**src/rtl/cg_i2c_master_pkg.sv**
```systemverilog
// Shared types and helpers for the cg_i2c_master controller.
// Line-drive encoding: a 1 in pull_t means "pull the open-drain line low".
package cg_i2c_master_pkg;

    localparam int unsigned ADDR_W = 7;
    localparam int unsigned DATA_W = 24;
    localparam int unsigned NB_W   = 2;
    localparam int unsigned BIT_W  = 3;
    localparam int unsigned BYTE_W = 8;

    localparam logic ACK  = 1'b0;
    localparam logic NACK = 1'b1;

    typedef enum logic [3:0] {
        ST_IDLE,
        ST_START,
        ST_ADDR,
        ST_AACK,
        ST_WDATA,
        ST_WACK,
        ST_RDATA,
        ST_RACK,
        ST_STOP
    } state_t;

    typedef enum logic [1:0] {
        Q0,
        Q1,
        Q2,
        Q3
    } quarter_t;

    typedef struct packed {
        logic [ADDR_W-1:0] addr;
        logic              rw;
        logic [NB_W-1:0]   nbytes;
        logic [DATA_W-1:0] wdata;
    } cmd_t;

    typedef struct packed {
        logic scl;
        logic sda;
    } pull_t;

    // Left-align the N payload bytes so the first byte to send sits in [23:16].
    function automatic logic [DATA_W-1:0] align_wdata(logic [DATA_W-1:0] w, logic [NB_W-1:0] n);
        logic [DATA_W-1:0] r;
        case (n)
            2'd0:    r = '0;
            2'd1:    r = {w[7:0], 16'h0000};
            2'd2:    r = {w[15:0], 8'h00};
            default: r = w;
        endcase
        return r;
    endfunction

    // Line pull pattern for a given state/quarter.
    function automatic pull_t line_drive(state_t st, quarter_t q, logic tx_bit, logic last_byte);
        pull_t p;
        p = '{scl: 1'b0, sda: 1'b0};
        case (st)
            ST_START: begin
                p.sda = 1'b1;
                p.scl = (q != Q0);
            end
            ST_STOP: begin
                p.scl = (q == Q0);
                p.sda = (q == Q0) || (q == Q1);
            end
            ST_ADDR, ST_WDATA: begin
                p.scl = (q == Q0) || (q == Q1);
                p.sda = ~tx_bit;
            end
            ST_AACK, ST_WACK, ST_RDATA: begin
                p.scl = (q == Q0) || (q == Q1);
            end
            ST_RACK: begin
                p.scl = (q == Q0) || (q == Q1);
                p.sda = ~(last_byte ? NACK : ACK);
            end
            default: p = '{scl: 1'b0, sda: 1'b0};
        endcase
        return p;
    endfunction

endpackage

```
**src/rtl/cg_i2c_master_tick.sv**
```systemverilog
// Quarter-bit tick generator: one pulse every CLK_DIV enabled cycles.
// The count freezes while hold is set so a slave can stretch SCL.
module cg_i2c_master_tick #(
    parameter int unsigned CLK_DIV = 25
) (
    input  logic clk,
    input  logic rst,
    input  logic clr,
    input  logic en,
    input  logic hold,
    output logic tick_c
);

    localparam int unsigned CNT_W = (CLK_DIV > 1) ? $clog2(CLK_DIV) : 1;

    logic [CNT_W-1:0] cnt;
    logic             at_end_c;

    assign at_end_c = (cnt == CNT_W'(CLK_DIV - 1));
    assign tick_c   = en && !hold && at_end_c;

    always_ff @(posedge clk) begin
        if (rst || clr) begin
            cnt <= '0;
        end else if (en && !hold) begin
            cnt <= at_end_c ? '0 : cnt + CNT_W'(1);
        end
    end

endmodule

```
**src/rtl/cg_i2c_master.sv**
```systemverilog
// Single-master I2C controller: one command starts a START/addr/data/STOP
// transaction of 0..3 bytes; SCL/SDA are open-drain via output enables.
module cg_i2c_master
    import cg_i2c_master_pkg::*;
#(
    parameter int unsigned CLK_DIV = 25
) (
    input  logic              I_clk,
    input  logic              I_rst,
    input  logic              I_go,
    input  logic [ADDR_W-1:0] I_addr,
    input  logic              I_rw,
    input  logic [NB_W-1:0]   I_nbytes,
    input  logic [DATA_W-1:0] I_wdata,
    output logic [DATA_W-1:0] O_rdata,
    output logic              O_busy,
    output logic              O_done,
    output logic              O_nack,
    input  logic              I_scl,
    output logic              O_scl,
    output logic              OE_scl,
    input  logic              I_sda,
    output logic              O_sda,
    output logic              OE_sda
);

    state_t            state, state_n;
    quarter_t          q, q_n;
    logic [BIT_W-1:0]  bit_cnt, bit_cnt_n;
    logic [NB_W-1:0]   byte_cnt, byte_cnt_n;
    logic [BYTE_W-1:0] tx_sh, tx_sh_n;
    logic [DATA_W-1:0] wd_sh, wd_sh_n;
    logic              rw, rw_n;
    logic [DATA_W-1:0] rdata, rdata_n;
    logic              busy, busy_n;
    logic              done, done_n;
    logic              nack, nack_n;
    logic              oe_scl, oe_scl_n;
    logic              oe_sda, oe_sda_n;

    cmd_t              cmd_c;
    pull_t             pull_c;
    logic              accept_c;
    logic              tick_c;
    logic              bit_end_c;
    logic              hold_c;

    assign cmd_c = '{addr: I_addr, rw: I_rw, nbytes: I_nbytes, wdata: I_wdata};

    // Stretch: once SCL is released, wait for it to actually read high.
    assign hold_c = busy && !oe_scl && !I_scl;

    cg_i2c_master_tick #(
        .CLK_DIV (CLK_DIV)
    ) u_tick (
        .clk    (I_clk),
        .rst    (I_rst),
        .clr    (accept_c),
        .en     (busy),
        .hold   (hold_c),
        .tick_c (tick_c)
    );

    assign bit_end_c = tick_c && (q == Q3);

    always_comb begin
        state_n    = state;
        q_n        = q;
        bit_cnt_n  = bit_cnt;
        byte_cnt_n = byte_cnt;
        tx_sh_n    = tx_sh;
        wd_sh_n    = wd_sh;
        rw_n       = rw;
        rdata_n    = rdata;
        busy_n     = busy;
        done_n     = 1'b0;
        nack_n     = nack;
        accept_c   = 1'b0;

        if (tick_c) begin
            q_n = quarter_t'(q + 2'd1);
        end

        case (state)
            ST_IDLE: begin
                if (I_go && !busy) begin
                    accept_c   = 1'b1;
                    state_n    = ST_START;
                    q_n        = Q0;
                    bit_cnt_n  = '0;
                    byte_cnt_n = cmd_c.nbytes;
                    tx_sh_n    = {cmd_c.addr, cmd_c.rw};
                    wd_sh_n    = align_wdata(cmd_c.wdata, cmd_c.nbytes);
                    rw_n       = cmd_c.rw;
                    rdata_n    = '0;
                    nack_n     = 1'b0;
                    busy_n     = 1'b1;
                end
            end
            ST_START: begin
                if (tick_c && (q == Q1)) begin
                    state_n = ST_ADDR;
                    q_n     = Q0;
                end
            end
            ST_ADDR, ST_WDATA: begin
                if (bit_end_c) begin
                    bit_cnt_n = bit_cnt + BIT_W'(1);
                    tx_sh_n   = {tx_sh[BYTE_W-2:0], 1'b0};
                    if (bit_cnt == BIT_W'(7)) begin
                        state_n = (state == ST_ADDR) ? ST_AACK : ST_WACK;
                    end
                end
            end
            ST_RDATA: begin
                if (bit_end_c) begin
                    bit_cnt_n = bit_cnt + BIT_W'(1);
                    rdata_n   = {rdata[DATA_W-2:0], I_sda};
                    if (bit_cnt == BIT_W'(7)) begin
                        state_n = ST_RACK;
                    end
                end
            end
            ST_AACK: begin
                if (bit_end_c) begin
                    if (I_sda == NACK) begin
                        nack_n  = 1'b1;
                        state_n = ST_STOP;
                    end else if (byte_cnt == '0) begin
                        state_n = ST_STOP;
                    end else if (rw) begin
                        state_n = ST_RDATA;
                    end else begin
                        state_n = ST_WDATA;
                        tx_sh_n = wd_sh[DATA_W-1 -: BYTE_W];
                        wd_sh_n = {wd_sh[DATA_W-BYTE_W-1:0], 8'h00};
                    end
                end
            end
            ST_WACK: begin
                if (bit_end_c) begin
                    byte_cnt_n = byte_cnt - NB_W'(1);
                    if (I_sda == NACK) begin
                        nack_n  = 1'b1;
                        state_n = ST_STOP;
                    end else if (byte_cnt == NB_W'(1)) begin
                        state_n = ST_STOP;
                    end else begin
                        state_n = ST_WDATA;
                        tx_sh_n = wd_sh[DATA_W-1 -: BYTE_W];
                        wd_sh_n = {wd_sh[DATA_W-BYTE_W-1:0], 8'h00};
                    end
                end
            end
            ST_RACK: begin
                if (bit_end_c) begin
                    byte_cnt_n = byte_cnt - NB_W'(1);
                    state_n    = (byte_cnt == NB_W'(1)) ? ST_STOP : ST_RDATA;
                end
            end
            ST_STOP: begin
                if (tick_c && (q == Q2)) begin
                    state_n = ST_IDLE;
                    q_n     = Q0;
                    busy_n  = 1'b0;
                    done_n  = 1'b1;
                end
            end
            default: begin
                state_n = ST_IDLE;
                q_n     = Q0;
                busy_n  = 1'b0;
            end
        endcase

        pull_c   = line_drive(state_n, q_n, tx_sh_n[BYTE_W-1], byte_cnt_n == NB_W'(1));
        oe_scl_n = pull_c.scl;
        oe_sda_n = pull_c.sda;
    end

    always_ff @(posedge I_clk) begin
        if (I_rst) begin
            state    <= ST_IDLE;
            q        <= Q0;
            bit_cnt  <= '0;
            byte_cnt <= '0;
            tx_sh    <= '0;
            wd_sh    <= '0;
            rw       <= 1'b0;
            rdata    <= '0;
            busy     <= 1'b0;
            done     <= 1'b0;
            nack     <= 1'b0;
            oe_scl   <= 1'b0;
            oe_sda   <= 1'b0;
        end else begin
            state    <= state_n;
            q        <= q_n;
            bit_cnt  <= bit_cnt_n;
            byte_cnt <= byte_cnt_n;
            tx_sh    <= tx_sh_n;
            wd_sh    <= wd_sh_n;
            rw       <= rw_n;
            rdata    <= rdata_n;
            busy     <= busy_n;
            done     <= done_n;
            nack     <= nack_n;
            oe_scl   <= oe_scl_n;
            oe_sda   <= oe_sda_n;
        end
    end

    assign O_rdata = rdata;
    assign O_busy  = busy;
    assign O_done  = done;
    assign O_nack  = nack;
    assign OE_scl  = oe_scl;
    assign OE_sda  = oe_sda;
    assign O_scl   = 1'b0;
    assign O_sda   = 1'b0;

endmodule

```
**config.mk**
```make
export PLATFORM = ihp-sg13g2
export DESIGN_NAME = cg_i2c_master
export DESIGN_NICKNAME = d
export VERILOG_FILES = /design/src/rtl/cg_i2c_master_pkg.sv /design/src/rtl/cg_i2c_master_tick.sv /design/src/rtl/cg_i2c_master.sv
export SDC_FILE = /design/constraint.sdc
export NUM_CORES = 1
export LEC_CHECK = 0
export BUFFER_PORTS_ARGS = -buffer_cell sg13g2_buf_2
export CORE_MARGIN = 20
export CORE_UTILIZATION = 38
export CTS_CLUSTER_DIAMETER = 150
export DETAILED_ROUTE_END_ITERATION = 6
export GPL_ROUTABILITY_DRIVEN = 0
export HOLD_SLACK_MARGIN = 0.06
export PLACE_DENSITY = 0.62
export SLEW_MARGIN = 20
export SYNTH_ARGS = -nofsm -noshare
export SYNTH_HDL_FRONTEND = slang
export SYNTH_SLANG_ARGS = --single-unit
```
**constraint.sdc**
```tcl
create_clock -name I_clk -period 1.7 [get_ports I_clk]
set_input_delay 0.34 -clock I_clk [delete_from_list [all_inputs] [get_ports I_clk]]
set_output_delay 0.34 -clock I_clk [all_outputs]
set_load 0.1 [all_outputs]
```
==> results of run 1 <==
-- power by group through the flow --
stage	logic, W	registers (W)	clock network [W]
finish	0.000373	0.00258	0.00212
detailed placement	0.000366	0.00261	0
global placement	0.000360	0.00260	0
CTS	0.000368	0.00258	0.00217
floorplan	0.000240	0.00261	0
global route	0.000415	0.00259	0.00225
-- state kept, by name, summed over array words and instances (netlist names) --
register / cells
rw: 1
tx_sh: 8
OE_sda: 1
O_busy: 1
bit_cnt: 3
O_rdata: 24
O_nack: 1
OE_scl: 1
u_tick.cnt: 5
q: 2
byte_cnt: 2
wd_sh: 24
O_done: 1
state: 4
-- Yosys cell counts, types with 8 or more instances --
cell type | n | share of area
inv_1 | 15 | 0.0099
a22oi_1 | 13 | 0.017
a221oi_1 | 17 | 0.030
and2_1 | 11 | 0.012
o21ai_1 | 23 | 0.025
buf_1 | 39 | 0.034
a21oi_1 | 62 | 0.068
a21o_1 | 11 | 0.017
nor4_1 | 8 | 0.011
dfrbpq_1 | 78 | 0.46
mux2_1 | 12 | 0.026
nand3_1 | 50 | 0.055
nand2_1 | 91 | 0.080
buf_2 | 11 | 0.012
nor3_1 | 14 | 0.015
nor2_1 | 36 | 0.032
-- layout make-up --
class                      instances  area [µm²]  area share
multi-input combinational        402        3880       0.372
clock inverter                     2        10.9     0.00104
sequential                        78        3830       0.367
clock buffer                      30         844      0.0809
timing repair buffer             142        1200       0.115
inverter                          15        81.6     0.00783
tie                               80         581      0.0557
-- per-layer routing --
metal / vias up / track usage / share of wire
Metal2: 1930 / 0.168 / 0.54
Metal4: 0 / 0.000778 / 0.021
Metal1: 2283 / - / -
Metal5: - / 0 / 0
Metal3: 84 / 0.110 / 0.44
-- logic make-up after synthesis --
group / after synthesis / synth area share
DFF: 78 / 0.465
AOI/OAI and AO/OA: 126 / 0.158
xor gates and xnor gates: 7 / 0.0124
and+or+nand+nor: 257 / 0.274
muxes: 12 / 0.0265
buffers and inverters: 68 / 0.0629
other: 2 / 0.00176
-- stage by stage --
stage / area [µm²] / util / hold WS (ps) / std cells
3_3_place_gp: 9530 / 0.452 / 285 / 713
3_5_place_dp: 9530 / 0.452 / 290 / 713
2_1_floorplan: 8800 / - / 273 / 628
4_1_cts: 10400 / 0.492 / 206 / 745
6_report: 10400 / 0.494 / 236 / 749
5_1_grt: 10400 / 0.494 / 213 / 749
-- worst register-to-register path, stage by stage, from the launching register on --
cell and delay [ps]:
dfrbpq_1 210, or2_1 150, nor4_2 160, buf_8 120, nand3_1 70, a221oi_1 320, o21ai_1 140, a221oi_1 180
a221oi_1 100
-- cells in the final DEF, fill, tap and decap left out, types with 4 or more instances in the layout --
cell       n
buf_1     79
or2_1      4
nor2_1    36
o21ai_1   23
mux2_1    12
nor2b_1    7
nor4_2     4
nor3_1    14
a21o_1    11
nand3_1   50
and2_1    11
buf_16    16
a221oi_1  17
nor4_1     8
a22oi_1   13
nand4_1    5
nand3b_1   6
a21oi_1   62
dfrbpq_1  75
nand2b_1   6
xor2_1     5
nand2_1   90
buf_2     73
tiehi     78
nand2_2    4
inv_1     17
and3_1     5
-- how the worst min path moves through the flow --
stage,startpoint,end,slack (ps)
after global placement,tx_sh[0],tx_sh[0],290
after global routing,I_rw,rw,210
final,I_rw,rw,240
after floorplan,wd_sh[0],wd_sh[0],270
after CTS,I_rw,rw,210
after detailed placement,wd_sh[0],wd_sh[0],290
-- what timing repair did --
action                     4_1_cts  5_1_grt
setup endpoints to repair        0        3
setup buffers                    0        4
resized for setup                0        2
==> results by group, run 1 <==
Run status
  • Outcome: finished with violations
  • Violated checks: max-fanout violations

Setup path
  • Worst path cell trace: or2_1, nor4_2, buf_8, nand3_1, a221oi_1, o21ai_1, a221oi_1, a221oi_1
  • WP depth: 8
  • CP arrival: 1750 ps
  • Reg2Reg Depth: 8
  • Worst reg2reg setup slack: 110 ps
  • R2r startpoint: u_tick.cnt[1]
  • CP endpoint: OE_scl
  • Worst path buffer plus inverter count: 1
  • Worst flop-to-flop path endpoint: OE_scl
  • Worst path required time: 1850 ps
  • Setup crit start: u_tick.cnt[1]
  • CP Class: reg2reg
  • CP max FO: 7
  • CP most frequent cell: a221oi_1
  • Crit. End Element: flip-flop
  • Max incr delay on CP: about 320 ps
  • Slowest-stage cell, CP: a221oi_1
  • Worst setup SP type: flip-flop
  • CP delay by family, top: compound AO/OA/AOI/OAI gates

Final layout
  • Share of cells above drive strength 1: 0.142
  • Layout net count: approximately 780
  • Area Growth Syn to Fin: 26.7%
  • Ant. Diodes: 0
  • Fill cells: 1284

Pwr
  • Leakage Power: 709 nW
  • P_int: 0.00419 W
  • Total power: 0.00508 W
  • Psw: 0.000891 W
  • Sequential Power Share: 0.509
  • Combinational power share: 0.073
  • VDD IR-drop max: 7.60 mV
  • Switching Fraction: 0.175
  • Pwr dens: 487 nW/µm²
  • Power share of the clock group: 0.418

Floorplan
  • Top Ports: 70
  • Die height: ~190 µm
  • Core Footprint: ~21000 µm²
  • Total die area: 35000 µm²
  • Die X: 187 µm
  • Initial Util: 0.390
  • Tap cells: 0
  • FP Rows: 38

Logic synthesis
  • Post-Synthesis Cells: 550
  • Avg Synthesized Cell Area: 15.0 µm²
  • YS warnings: 1
  • Seq/Total Area, Yosys: 0.465
  • Netlist cell types: 35
  • Ys flop type: dfrbpq_1
  • Synth Cell Area: between 8000 and 9000 µm²
  • Number of synthesized register bits: slightly below 80

Route
  • TritonRoute pass-1 iters: 4
  • ANT nets after route: 0
  • Metal3 wire length: 7.64 mm
  • Drt wl/cell: ~23 µm
  • DR iter-0 viols: ~230
  • Routed Metal2 length: 9.29 mm
  • Vias post-DR: 4297
  • DR DRC count: 0
  • Routed WL: 17.3 mm
  • Metal4 wire length: 370 µm
  • DR vias/cell: 5.74

STA
  • Unrepaired setup endpoints after global routing: no
  • Crit path time final: between 1500 and 2000 ps
  • Count of pins over their slew limit: 0
  • Fin. Hold Viols: 0
  • Final TNS setup: 0 ps
  • Max Clock Freq: 0.627 GHz
  • Final WS setup: 106 ps
  • Setup-failing EPs final: 0
  • Clock Skews: 10.0 ps
  • Worst slew pin tran: 350 ps
  • Fin crit share: 0.937
  • Pins over their fanout limit: 1
  • Worst slew margin: 0.860

Clocking
  • CTS max path bufs: 2
  • H-tree depth: 4
  • CTS Sinks: 78
  • Cts bufs inserted: 17
  • Clock root cell: buf_8
  • Clock transition at path regs: roughly 30 ps
  • # hold bufs at CTS: 0
  • CTS tree: done
  • Clock Latency Late Sink: 290 ps

Global route
  • Congestion Overflow GR: 0
  • Vias in the first global route: about 4500
  • Gr usage total: 0.0682
  • Initial antenna violation count: 0
  • Pin count of the biggest net entering global routing: 17
  • Global-route wire length before repair: 27.6 mm

Placed design
  • Post-Place Setup Slack: -35.5 ps
  • Detail Placement HPWL: 13.7 mm
  • IO Port Bufs: 67

Min path
  • Hold Path Stages: 3
  • HP Class: in2reg

Run
  • Number of max-cap violations: 0
(Power assumes the default switching activity.)
==> inputs of run 2 (changes only) <==
--- a/config.mk
+++ b/config.mk
@@ -5,6 +5,7 @@
 export SDC_FILE = /design/constraint.sdc
 export NUM_CORES = 1
 export LEC_CHECK = 0
+export ABC_AREA = 1
 export BUFFER_PORTS_ARGS = -buffer_cell sg13g2_buf_2
 export CORE_MARGIN = 20
 export CORE_UTILIZATION = 38
@@ -12,7 +13,7 @@
 export DETAILED_ROUTE_END_ITERATION = 6
 export GPL_ROUTABILITY_DRIVEN = 0
 export HOLD_SLACK_MARGIN = 0.06
-export PLACE_DENSITY = 0.62
+export PLACE_DENSITY = 0.63
 export SLEW_MARGIN = 20
 export SYNTH_ARGS = -nofsm -noshare
 export SYNTH_HDL_FRONTEND = slang
==> run 2 against run 1 <==
- the run still ends with max-fanout violations unresolved
- setup slack gained 61 ps
- global-route usage shrank 0.39 points
- sequential cell count is the same
- sequential power grew 2%
- clock power shrank 6%
- synthesized area shrank 4.5%
- worst hold slack gained 4.5 ps
- critical path type unchanged
- largest power group unchanged
==> results by group, run 2 <==
Final layout
  • Ant. Diodes: 0
  • Commonest non-fill, non-tap cell in the layout: nand2_1
  • Post-Layout Cell Count: 750
  • Commonest non-fill, non-tap cells in the layout: 111 x nand2_1, 85 x a21oi_1, 78 x dfrbpq_1, 78 x tiehi, 69 x buf_2
  • Area Growth Syn to Fin: 27.6%
  • Share of cells above drive strength 1: 0.155
  • Layout net count: 789

Clocking
  • CTS Sinks: 78
  • Clock root cell: buf_8
  • H-tree depth: 4
  • Clock Latency Late Sink: between 200 and 300 ps
  • CTS max path bufs: 2
  • Cts bufs inserted: 17
  • Clock transition at path regs: 30 ps
  • CTS tree: done

Route
  • DR DRC count: 0
  • DR iter-0 viols: approximately 180
  • DR vias/cell: 5.43
  • Drt wl/cell: roughly 21 µm
  • ANT nets after route: 0
  • Vias post-DR: 4073
  • TritonRoute pass-1 iters: 4
  • Routed WL: 15.8 mm

Global route
  • Congestion Overflow GR: 0
  • Vias in the first global route: 4210
  • Gr usage total: 0.0643
  • Pin count of the biggest net entering global routing: 17
  • Global-route wire length before repair: 25.3 mm
  • Initial antenna violation count: 0

Setup path
  • Worst path buffer plus inverter count: 1
  • CP delay by family, top: simple AND/OR/NAND/NOR gates
  • CP max FO: 4
  • Worst path required time: between 1500 and 2000 ps
  • Worst setup SP type: flip-flop
  • Slowest-stage cell, CP: dfrbpq_1
  • CP arrival: roughly 1700 ps
  • Worst path cell trace: inv_1, nor2_1, nand3_1, nor2_1, nand3_1, nand2_1, and2_1, nand2b_1, a21oi_1, nor2_1, a21oi_1, a21oi_1
  • Max incr delay on CP: ~190 ps
  • Crit. End Element: flip-flop
  • CP Class: reg2reg

Logic synthesis
  • Ys flop type: dfrbpq_1
  • Avg Synthesized Cell Area: 14.2 µm²
  • Synth top area share: 0.487
  • Seq/Total Area, Yosys: 0.487
  • Number of synthesized register bits: roughly 80
  • Synth top area cells: dfrbpq_1 49%, nand2_1 10%, a21oi_1 9.8%
  • Most frequent cell after synthesis: nand2_1
  • Netlist cell types: 29
  • Post-Synthesis Cells: 553
  • Largest area contributor in the synthesized netlist: dfrbpq_1
  • YS warnings: 1
  • Synth Cell Area: between 7000 and 8000 µm²
  • Post-synth top cells: 112 x nand2_1, 85 x a21oi_1, 78 x dfrbpq_1, 56 x nor2_1, 42 x inv_1

Pwr
  • Pwr dens: 500 nW/µm²
  • Leakage Power: 668 nW
  • VDD IR-drop max: 9.20 mV
  • Total power: 0.00501 W

STA
  • Final WS setup: around 170 ps
  • Pins over their fanout limit: 1
  • Worst slew pin tran: 254 ps
  • Clock Skews: 4.98 ps
  • Count of pins over their slew limit: 0
  • Fin. Hold Viols: 0
  • Setup-failing EPs final: 0
  • Unrepaired setup endpoints after global routing: yes
  • Crit path time final: between 1500 and 2000 ps
  • Fin crit share: 0.901
  • Max Clock Freq: 0.653 GHz
  • Worst slew margin: 0.899

Run status
  • Outcome: finished with violations
  • Violated checks: max-fanout violations

Floorplan
  • FP Rows: 37
  • Tap cells: 0
  • Die X: 184 µm
  • Die height: 184 µm
  • Initial Util: 0.391
  • Core Footprint: 20100 µm²
  • Total die area: 33800 µm²
  • Top Ports: 70

Placed design
  • Post-Place Setup Slack: ~52 ps
  • IO Port Bufs: 67
  • Detail Placement HPWL: 12.8 mm
  • Cell count after placement: 728

Min path
  • HP Class: in2reg

Run
  • Number of max-cap violations: 0
run 2: cell type report:
class	instances	area [µm²]
inverter	51	301
clock inverter	2	10.9
multi-input combinational	395	3460
sequential	78	3820
tie	80	581
clock buffer	17	749
timing repair buffer	127	1100
fill	1238	10100
run 2: repair_timing:
item / in CTS / in global routing
endpoints found under the hold margin: 0 / 0
endpoints found under the setup margin: 0 / 2
gates resized for setup: 0 / 1
setup buffers: 0 / 3
hold buffers: 0 / 0
run 2: logic make-up (layout without fill, tap and decap cells):
family	Yosys count	after routing	synth area share
flops	78	78	0.487
other cells	2	80	0.00185
buf+inv	78	197	0.0719
compound gates	146	146	0.184
simple gates	249	249	0.256
run 2: worst reg2reg max path: stages (launching register included):
cell	delay [ps]
dfrbpq_1	190
inv_1	50
nor2_1	60
nand3_1	150
nor2_1	150
nand3_1	130
nand2_1	120
and2_1	120
nand2b_1	100
a21oi_1	120
nor2_1	50
a21oi_1	70
a21oi_1	90
run 2: path summary, 6_finish.rpt:
kind / startpoint / endpoint / cells past startpoint / slack, ps
min reg2reg: O_rdata[23] / O_rdata[23] / 2 / 300
max reg2reg: u_tick.cnt[3] / OE_scl / 12 / 170
max: u_tick.cnt[3] / OE_scl / 12 / 170
min: I_rw / rw / 3 / 240
run 2: per-stage QoR:
stage	hold slack, ps	setup TNS (ps)	instance area (µm²)	utilization
2_1_floorplan	269	0	8420	-
3_3_place_gp	289	0	9240	0.460
3_5_place_dp	295	0	9240	0.460
4_1_cts	232	0	10000	0.498
5_1_grt	218	-11.0	10000	0.499
6_report	241	0	10000	0.499
run 2: where the power goes:
part           internal [W]  switching (W)  total [W]
sequential          0.00260      0.0000329    0.00263
clock               0.00141       0.000581    0.00199
combinational      0.000139       0.000247   0.000386
total               0.00415       0.000861    0.00501
run 2: per-layer routing:
metal | global-route usage | wire, µm
Metal5 | 0 | 0
Metal4 | 0 | 364
Metal2 | 0.159 | 8400
Metal3 | 0.104 | 7060
